## src/rtl/dual_issue_scheduler.sv

```systemverilog
// rtl/dual_issue_scheduler.sv - dual-slot issue controller: pair/split/load-use stall decisions and registered lane outputs
module dual_issue_scheduler #(
    parameter bit MEM_SPLIT = 1'b1,
    parameter bit BR_SPLIT  = 1'b1
) (
    input  logic        clk,
    input  logic        reset,
    input  logic [31:0] id_instr1,
    input  logic [31:0] id_instr2,
    input  logic        id_valid,
    input  logic        ex_load1,
    input  logic [4:0]  ex_load_rd1,
    input  logic        ex_load2,
    input  logic [4:0]  ex_load_rd2,
    input  logic        branch_taken,
    output logic        if_stall,
    output logic        if_flush,
    output logic [31:0] issue_instr1,
    output logic [31:0] issue_instr2,
    output logic        issue_valid1,
    output logic        issue_valid2,
    output logic        state_o
);
    typedef enum logic {PAIR = 1'b0, SECOND = 1'b1} state_t;

    state_t      state, state_next;
    logic [31:0] instr1_next, instr2_next;
    logic        valid1_next, valid2_next;
    logic [4:0]  dest1, dest2;
    logic        lu1, lu2, split;

    function automatic logic [4:0] dest_of(input logic [31:0] ins);
        case (ins[31:26])
            6'b000000:                                         dest_of = ins[15:11];
            6'b100011, 6'b001000, 6'b001100, 6'b001101, 6'b001010: dest_of = ins[20:16];
            default:                                           dest_of = 5'd0;
        endcase
    endfunction

    function automatic logic reads_rt(input logic [31:0] ins);
        reads_rt = (ins[31:26] == 6'b000000) || (ins[31:26] == 6'b101011) ||
                   (ins[31:26] == 6'b000100);
    endfunction

    // True when register r (never r0) is a source operand of ins; the NOP reads nothing.
    function automatic logic reads_reg(input logic [31:0] ins, input logic [4:0] r);
        reads_reg = (r != 5'd0) && (ins != 32'd0) &&
                    ((ins[25:21] == r) || (reads_rt(ins) && (ins[20:16] == r)));
    endfunction

    function automatic logic is_mem(input logic [31:0] ins);
        is_mem = (ins[31:26] == 6'b100011) || (ins[31:26] == 6'b101011);
    endfunction

    always_comb begin
        dest1 = dest_of(id_instr1);
        dest2 = dest_of(id_instr2);
        lu1   = (ex_load1 && reads_reg(id_instr1, ex_load_rd1)) ||
                (ex_load2 && reads_reg(id_instr1, ex_load_rd2));
        lu2   = (ex_load1 && reads_reg(id_instr2, ex_load_rd1)) ||
                (ex_load2 && reads_reg(id_instr2, ex_load_rd2));
        split = reads_reg(id_instr2, dest1) ||
                ((dest1 != 5'd0) && (dest1 == dest2)) ||
                (MEM_SPLIT && is_mem(id_instr1) && is_mem(id_instr2)) ||
                (BR_SPLIT && (id_instr1[31:26] == 6'b000100));
    end

    always_comb begin
        state_next  = state;
        if_stall    = 1'b0;
        if_flush    = 1'b0;
        instr1_next = 32'd0;
        instr2_next = 32'd0;
        valid1_next = 1'b0;
        valid2_next = 1'b0;
        if (reset) begin
            state_next = PAIR;
        end else if (branch_taken) begin
            if_flush   = 1'b1;
            state_next = PAIR;
        end else if (id_valid) begin
            case (state)
                PAIR: begin
                    if (lu1) begin
                        if_stall = 1'b1;
                    end else if (split || lu2) begin
                        instr1_next = id_instr1;
                        valid1_next = 1'b1;
                        if_stall    = 1'b1;
                        state_next  = SECOND;
                    end else begin
                        instr1_next = id_instr1;
                        valid1_next = 1'b1;
                        instr2_next = id_instr2;
                        valid2_next = 1'b1;
                    end
                end
                SECOND: begin
                    // IF/ID is frozen on the same pair; only the younger slot remains.
                    if (lu2) begin
                        if_stall = 1'b1;
                    end else begin
                        instr2_next = id_instr2;
                        valid2_next = 1'b1;
                        state_next  = PAIR;
                    end
                end
                default: state_next = PAIR;
            endcase
        end
    end

    always_ff @(posedge clk) begin
        if (reset) begin
            state        <= PAIR;
            issue_instr1 <= 32'd0;
            issue_instr2 <= 32'd0;
            issue_valid1 <= 1'b0;
            issue_valid2 <= 1'b0;
        end else begin
            state        <= state_next;
            issue_instr1 <= instr1_next;
            issue_instr2 <= instr2_next;
            issue_valid1 <= valid1_next;
            issue_valid2 <= valid2_next;
        end
    end

    assign state_o = state;
endmodule

```

## config.mk

```make
export PLATFORM = ihp-sg13g2
export DESIGN_NAME = dual_issue_scheduler
export DESIGN_NICKNAME = d
export VERILOG_FILES = /design/src/rtl/dual_issue_scheduler.sv
export SDC_FILE = /design/constraint.sdc
export NUM_CORES = 1
export LEC_CHECK = 0
export ABC_AREA = 1
export ABC_CLOCK_PERIOD_IN_PS = 4780
export BUFFER_PORTS_ARGS = -buffer_cell sg13g2_buf_4
export CORE_UTILIZATION = 35
export DETAILED_ROUTE_END_ITERATION = 10
export SLEW_MARGIN = 40
export SYNTH_ARGS = -nofsm -noshare
export SYNTH_HDL_FRONTEND = slang
export SYNTH_SLANG_ARGS = --single-unit
```

## constraint.sdc

```tcl
create_clock -name clk -period 4.78 [get_ports clk]
set_input_delay 0.956 -clock clk [delete_from_list [all_inputs] [get_ports clk]]
set_output_delay 0.956 -clock clk [all_outputs]
set_load 0.01 [all_outputs]
```

==> results of run 1 <==
==> kinds of logic (layout without fill, tap and decap cells) <==
kind of cell / after synthesis / count (layout) / synth area share [%]
xor+xnor: 32 / 32 / 7.09
flops: 67 / 67 / 50.1
buf+inv: 70 / 250 / 8.23
simple gates: 193 / 193 / 29.5
other cells: 1 / 67 / 0.111
compound gates: 30 / 30 / 4.92
==> synthesized netlist by cell type <==
| library cell | instances |
|---|---|
| a21o_1 | 1 |
| a21oi_1 | 5 |
| a21oi_2 | 1 |
| a221oi_1 | 3 |
| a22oi_1 | 14 |
| and2_1 | 3 |
| and3_1 | 1 |
| buf_1 | 6 |
| buf_16 | 3 |
| buf_8 | 1 |
| dfrbpq_1 | 67 |
| inv_1 | 57 |
| inv_2 | 2 |
| inv_4 | 1 |
| nand2_1 | 38 |
| nand2_2 | 18 |
| nand2b_1 | 3 |
| nand3_1 | 13 |
| nand3b_1 | 1 |
| nand4_1 | 13 |
| nor2_1 | 32 |
| nor2_2 | 2 |
| nor2b_1 | 25 |
| nor3_1 | 7 |
| nor3_2 | 30 |
| nor4_1 | 4 |
| nor4_2 | 1 |
| o21ai_1 | 6 |
| or2_1 | 1 |
| or4_1 | 1 |
| tiehi | 1 |
| xnor2_1 | 18 |
| xor2_1 | 14 |
==> layout make-up <==
type	instances	area share (%)
inverters	60	3.52
repair buffers	160	23.5
tie cells	67	5.11
multi-input cells	255	28.6
clock buffers	17	4.12
flip-flops and latches	67	34.5
clock inverters	13	0.743
==> worst min path at each step <==
stage / from / to
3_3_place_gp: state_o / issue_valid1
3_5_place_dp: state_o / issue_valid1
6_report: state_o / issue_valid1
4_1_cts: state_o / issue_valid1
5_1_grt: state_o / issue_valid1
2_1_floorplan: state_o / issue_valid1
==> critical path: cells and delay by family <==
family	cells	cell delay (ps)
buffers and inverters	3	170
and+or+nand+nor	16	1450
==> state kept, by name, indices dropped and copies added, names as in the netlist <==
| signal | cells |
|---|---|
| issue_valid2 | 1 |
| issue_instr1 | 32 |
| issue_valid1 | 1 |
| state_o | 1 |
| issue_instr2 | 32 |
==> routing by layer <==
| metal | global-route usage (%) | vias to the layer above | wire (um) |
|---|---|---|---|
| Metal1 | - | 1747 | - |
| Metal3 | 11.5 | 87 | 6850 |
| Metal4 | 0.123 | 2 | 438 |
| Metal5 | 0 | - | 13 |
| Metal2 | 19.6 | 1388 | 8960 |
==> power breakdown <==
part | internal, W | switching, W
Combinational | 0.0000772 | 0.0000834
Clock | 0.000260 | 0.000170
Sequential | 0.000779 | 0.00000317
Total | 0.00112 | 0.000256
==> stage by stage <==
stage | util, % | hold slack, ps | area (um^2) | setup slack [ps] | instances
detailed placement | 50.2 | 278 | 9060 | 1210 | 609
floorplan | - | 284 | 7030 | 1720 | 459
CTS | 52.8 | 301 | 9520 | 1210 | 639
global route | 52.8 | 315 | 9520 | 1020 | 639
finish | 52.8 | 290 | 9520 | 1220 | 639
global placement | 50.2 | 281 | 9060 | 1270 | 609
==> layout by cell type (no fill, tap or decap), types with 13 or more instances in the layout <==
master / n
a22oi_1: 14
nor2_1: 32
tiehi: 67
nand2_2: 18
inv_1: 70
xnor2_1: 18
nor2b_1: 25
nor3_2: 30
nand3_1: 13
nand2_1: 38
buf_4: 149
buf_8: 16
dfrbpq_1: 67
nand4_1: 13
xor2_1: 14
==> metrics, run 1 <==
initial antenna violation count 0; worst-case clock skew 4.13 ps; Yosys top cell by area dfrbpq_1; actual slew at the worst max-slew pin roughly 350 ps; syn_area_per_cell 16.7 um^2; multi-input logic area approximately 2700 um^2; Hold Buf Count CTS 0; VDD IR max approximately 2900 uV; nets ~700; max-fanout violation count 1; Area Overhead vs Synth 45.4%; Post-DP HPWL 13,700 um; CP Max Fanout 8; area of the die 29,500 um^2; post-CTS setup buffers 0; Wirelength per Cell 25.5 um; Setup Crit Path Kind input port to output port; All-Layer GR Usage approximately 7.6%; Total Wirelength 16,300 um; CP Launch Type input port; R2R setup slack 3390 ps; worst setup path start id_instr2[28]; RSZ-0062 raised after global routing no; Unique masters post-synth 33; CP Capture Type output port; first-pass GRT wire length between 20,000 and 25,000 um; Hold Crit Class flop to flop; number of port buffers 148; Remaining DRCs 0; Synth top area share 50.1%; Antenna diodes 0; clock tree from TritonCTS built; Final ANT Viol Nets 0; RR Endpoint issue_instr2[27]; P per Cell Area 144 nW/um^2; R2R depth 6; share of cells above drive strength 1 34.4%; drt first pass iters 4; cts repair resizes 0; Iteration-0 DRC Markers 191; Final Setup Violations 0; Max Slew Vio Count 0; min cycle time layout approximately 3600 ps; setup TNS 0 ps; H-tree levels 4; Worst Hold Path Cells 1; largest net degree at the start of global routing 17; Worst path slowest cell nand3_1; Cell Area, Synth 6550 um^2; total CTS buffers 17; outcome finished with violations; delay of the slowest critical-path stage 290 ps; Die Y 172 um; grt total ovfl 0; Synth area leaders dfrbpq_1, nor3_2, inv_1; Final Hold Viols 0; failing checks fanout limit; Reg-to-Reg Start state_o; Die W ~170 um; Syn Inst Count 393; slew margin rel. 86.0%; Final Power 0.00137 W; Final Cycle Share 74.4%; tap cells 0; crit path to if_stall; clk root buf buf_4; GP Congestion 0.574; FF+latch count, synth 67; CP required roughly 3800 ps; total number of vias 3,224; Data arrival, critical path between 2000 and 3000 ps; Core Area 18,000 um^2; CTS sink count 67; Synth Warn # 1; Vias per Instance 5.05; number of I/O pins 149; fmax 281 MHz; Reg area 3280 um^2; sequential share of the synthesized area 50.1%; P_leak 595 nW; CP Cell Sequence buf_4 -> inv_4 -> nand2_1 -> nor4_2 -> nand2_1 -> nand2_1 -> nand2_1 -> nand3b_1 -> nand2_1 -> nand2_1 -> nor2_1 -> nand2_1 -> nand2_2 -> nand2_2 -> nand2_2 -> nand2_2 -> nand3_1 -> and2_1 -> buf_4; CTS clock-pin slew for the worst setup and hold paths 40 ps; Skew-Pair Late Insertion Delay 330 ps; Max Cap Violations 0; Rows 35; Initial Utilization 36.3%; Clock Tree Buf Depth 2; vias in the first global route ~3,400; critical path's most frequent cell nand2_1; fill count 1,042
(Power assumes the default switching activity.)
==> run 2: changes to the inputs <==
Settings changed: ABC_CLOCK_PERIOD_IN_PS 4780 to 3200.
Clock period 4.78 ns to 3.2 ns, I/O delays scaled along.
==> run 2 against run 1 <==
  * The run still ends with fanout limit unresolved
  * Combinational power is 49% higher
  * Via count fell by 4.2%
  * Final area rose by 0.17%
  * Clock power grew 47%
  * Setup slack got worse by 760 ps
  * Sequential cell count did not move
  * Hold slack worse by 4.2 ps
  * Register-to-register slack lost 1400 ps
  * Routed wire length fell by 1.5%
==> metrics, run 2 (same netlist as run 1, synthesis figures left out) <==
grt total ovfl 0; nets 709; Antenna diodes 0; Iteration-0 DRC Markers 105; share of cells above drive strength 1 a little over a third; VDD IR max 2510 uV; area of the die between 20,000 and 30,000 um^2; clock tree from TritonCTS built; total number of vias 3,089; most frequent cells in the layout buf_4, inv_1, dfrbpq_1, tiehi, nand2_1; Clock Tree Buf Depth 2; Final Setup Violations 0; first-pass GRT wire length between 20,000 and 25,000 um; Hold Crit Class flop to flop; total CTS buffers 17; Rows 35; max-fanout violation count 1; Metal3 wire len 6830 um; Skew-Pair Late Insertion Delay approximately 330 ps; All-Layer GR Usage 7.42%; Die W around 170 um; Final Hold Viols 0; H-tree levels 4; CP Cell Sequence buf_4 -> inv_4 -> nand2_1 -> nor4_2 -> nand2_1 -> nand2_1 -> nand2_1 -> nand2b_1 -> nand2_1 -> nand2_1 -> nand2_1 -> nor2_1 -> nand2_1 -> nand2_2 -> nand2_2 -> nand2_2 -> nand2_2 -> nand3_1 -> and2_1 -> buf_4; number of I/O pins 149; Die Y 172 um; placed cell area a little over 9000 um^2; Max Slew Vio Count 0; largest net degree at the start of global routing 17; biggest regs issue_instr1 (32), issue_instr2 (32); Area Overhead vs Synth 45.7%; Core Area 18,000 um^2; Vias per Instance between 4 and 5; critical path's most frequent cell nand2_1; Worst path slowest cell nor4_2; post-CTS setup buffers 0; Final Hold Slack 286 ps; min cycle time layout 2740 ps; cts repair resizes 0; Wirelength per Cell 25.0 um; tap cells 0; initial antenna violation count 0; Final Util 52.9%; actual slew at the worst max-slew pin 262 ps; CP Capture Type output port; Data arrival, critical path about 2100 ps; clk root buf buf_4; Max Cap Violations 0; Post-DP HPWL 13,600 um; setup TNS 0 ps; RSZ-0062 raised after global routing no; design area ~9500 um^2; number of port buffers 148; Initial Utilization roughly 36%; most common cell after layout, fill and taps aside buf_4; delay of the slowest critical-path stage 230 ps; Remaining DRCs 0; Total Wirelength 16,000 um; fmax 365 MHz; CTS sink count 67; worst-case clock skew 4.17 ps; CP Launch Type input port; Setup Crit Path Kind input port to output port; Final ANT Viol Nets 0; failing checks fanout limit; vias in the first global route 3,294; CTS clock-pin slew for the worst setup and hold paths 30 ps; Final Cycle Share a little under nine tenths; DR WL Metal4 165 um; P_leak 593 nW; WL Metal2 around 9000 um; outcome finished with violations; GP Congestion about 0.57; CP Max Fanout 5; P per Cell Area around 210 nW/um^2; slew margin rel. between 80% and 90%; Hold Buf Count CTS 0; CP required 2560 ps; drt first pass iters 4
run 2: cell type report:
cell class / count / area (um^2)
tie cells: 67 / 486
clock inverters: 13 / 70.8
fillers: 1052 / 8500
repair buffers: 161 / 2250
clock buffers: 17 / 392
inverters: 60 / 336
flip-flops and latches: 67 / 3280
multi-input cells: 255 / 2720
run 2: metrics by stage:
stage / total power, W / worst slack (ps) / cells
4_1_cts: 0.00206 / 445 / 640
6_report: 0.00204 / 461 / 640
3_3_place_gp: 0.00142 / 476 / 610
5_1_grt: 0.00212 / 264 / 640
2_1_floorplan: 0.00132 / 768 / 459
3_5_place_dp: 0.00142 / 444 / 610
run 2: worst max-delay path: cells and delay by family:
family | cells | cell delay, ps
buffers and inverters | 3 | 180
and+or+nand+nor | 17 | 1270
run 2: power breakdown:
| part | internal (W) | total, W | switching [W] |
|---|---|---|---|
| Clock | 0.000388 | 0.000630 | 0.000241 |
| Sequential | 0.00116 | 0.00117 | 0.00000500 |
| Combinational | 0.000116 | 0.000240 | 0.000124 |
run 2: worst paths after layout:
check                startpoint               to  slack, ps  cells past startpoint
hold reg to reg         state_o     issue_valid1        290                      1
setup / recovery  id_instr2[28]         if_stall        460                     20
hold / removal          state_o     issue_valid1        290                      1
setup reg to reg        state_o  issue_instr2[5]       1990                      7
run 2: routing by layer:
metal	track usage (%)	vias up	part of all wire [%]
Metal1	-	1745	-
Metal2	18.9	1312	56
Metal3	11.6	32	43
Metal4	0	0	1.0
Metal5	0	-	0
==> run 3: changes to the inputs <==
Settings changed: REMOVE_ABC_BUFFERS set to 1.
==> run 3 against run 2 <==
  * The run still ends with fanout limit unresolved
  * Non-clock buffer count increased by 1
  * Total power increased by 0.14%
  * Register-to-register slack got worse by 150 ps
  * Sequential power about the same
  * Clock power increased by 0.6%
  * Critical path type unchanged
==> metrics, run 3 (same netlist as run 1, synthesis figures left out) <==
outcome finished with violations; failing checks fanout limit; cts repair resizes 0; number of I/O pins 149; P per Cell Area about 210 nW/um^2; tap cells 0; min cycle time layout roughly 2800 ps; first-pass GRT wire length 24,000 um; GP Congestion between 0.5 and 0.6; actual slew at the worst max-slew pin between 200 and 250 ps; Metal3 wire len 6120 um; Wirelength per Cell 25.0 um; Die Y 172 um; post-CTS setup buffers 0; Setup Crit Path Kind input port to output port; CTS clock-pin slew for the worst setup and hold paths 30 ps; Rows 35; Area Overhead vs Synth 45.7%; largest net degree at the start of global routing 17; P_leak 589 nW; fmax 362 MHz; setup TNS 0 ps; area of the die 29,500 um^2; number of port buffers 148; VDD IR max 8870 uV; CP Max Fanout 5; Final Setup Violations 0; drt first pass iters 4; Final Hold Viols 0; Max Slew Vio Count 0; Clock Tree Buf Depth 2; Hold Crit Class flop to flop; CP Capture Type output port; most common cell after layout, fill and taps aside buf_4; total CTS buffers 17; Hold Buf Count CTS 0; slew margin rel. 90.7%; CP required between 2000 and 3000 ps; share of cells above drive strength 1 between 30% and 40%; grt total ovfl 0; Die W about 170 um; Post-DP HPWL 13,700 um; biggest regs issue_instr1 (32), issue_instr2 (32); Max Cap Violations 0; Total Wirelength 16,100 um; Initial Utilization 36.3%; RSZ-0062 raised after global routing no; vias in the first global route 3,402; Skew-Pair Late Insertion Delay 340 ps; Setup WS post-layout 440 ps; most frequent cells in the layout buf_4, inv_1, dfrbpq_1, tiehi, nand2_1; Antenna diodes 0; Iteration-0 DRC Markers 154; nets 710; WL Metal2 9710 um; All-Layer GR Usage under 10%; DR WL Metal4 approximately 220 um; Core Area 18,000 um^2; placed cell area just over 9000 um^2; clk root buf buf_4; max-fanout violation count 1; Remaining DRCs 0; initial antenna violation count 0; Final ANT Viol Nets 0; Data arrival, critical path 2120 ps; Vias per Instance 5.05; H-tree levels 4; worst slack at placement roughly 460 ps; Final Util 52.9%; Final Power between 0.002 and 0.0025 W; total number of vias approximately 3,200; worst-case clock skew 10.1 ps; Final Cycle Share 86.2%; clock tree from TritonCTS built; CTS sink count 67; design area 9540 um^2; CP Launch Type input port
[run 3: changes by cell type in the layout (fill, tap and decap cells not counted)]
cell / previous run / this run
buf_1: 11 / 13
buf_4: 150 / 149
[run 3: routing by layer]
metal / GRT usage (%) / part of all wire, %
Metal5: 0 / 0
Metal4: 0 / 1.3
Metal3: 10.5 / 38
Metal2: 20.5 / 61
[run 3: path summary, 6_finish.rpt]
path | startpoint | to | slack, ps | cells after the start
worst max-delay path | id_instr2[28] | if_stall | 440 | 19
worst min-delay path | state_o | issue_valid1 | 320 | 1
worst max register to register | state_o | issue_instr2[27] | 1840 | 7
worst min register to register | state_o | issue_valid1 | 320 | 1
[run 3: final cells by class]
cell class | instances | area, um^2
Fill cell | 1067 | 8500
Sequential cell | 67 | 3280
Multi-Input combinational cell | 255 | 2720
Timing Repair Buffer | 162 | 2250
Tie cell | 67 | 486
Clock buffer | 17 | 392
Inverter | 60 | 336
Clock inverter | 13 | 70.8
[run 3: through the flow]
step	instances	hold WS [ps]
finish	641	317
global route	641	367
CTS	641	315
detailed placement	611	306
global placement	611	297
floorplan	449	284
[run 3: where the power goes]
group / total, W / internal, W / switching, W
Clock: 0.000634 / 0.000389 / 0.000245
Sequential: 0.00117 / 0.00116 / 0.00000490
Combinational: 0.000239 / 0.000116 / 0.000122
[run 3: critical path, stage by stage]
cell	delay, ps
buf_4	60
inv_4	30
nand2_1	70
nor4_2	180
nand2_1	80
nand2_1	110
nand2_1	90
nand3b_1	60
nand2_1	60
nand2_1	40
nor2_1	30
nand2_1	50
nand2_2	60
nand2_2	30
nand2_2	50
nand2_2	40
nand3_1	210
and2_1	140
buf_4	80
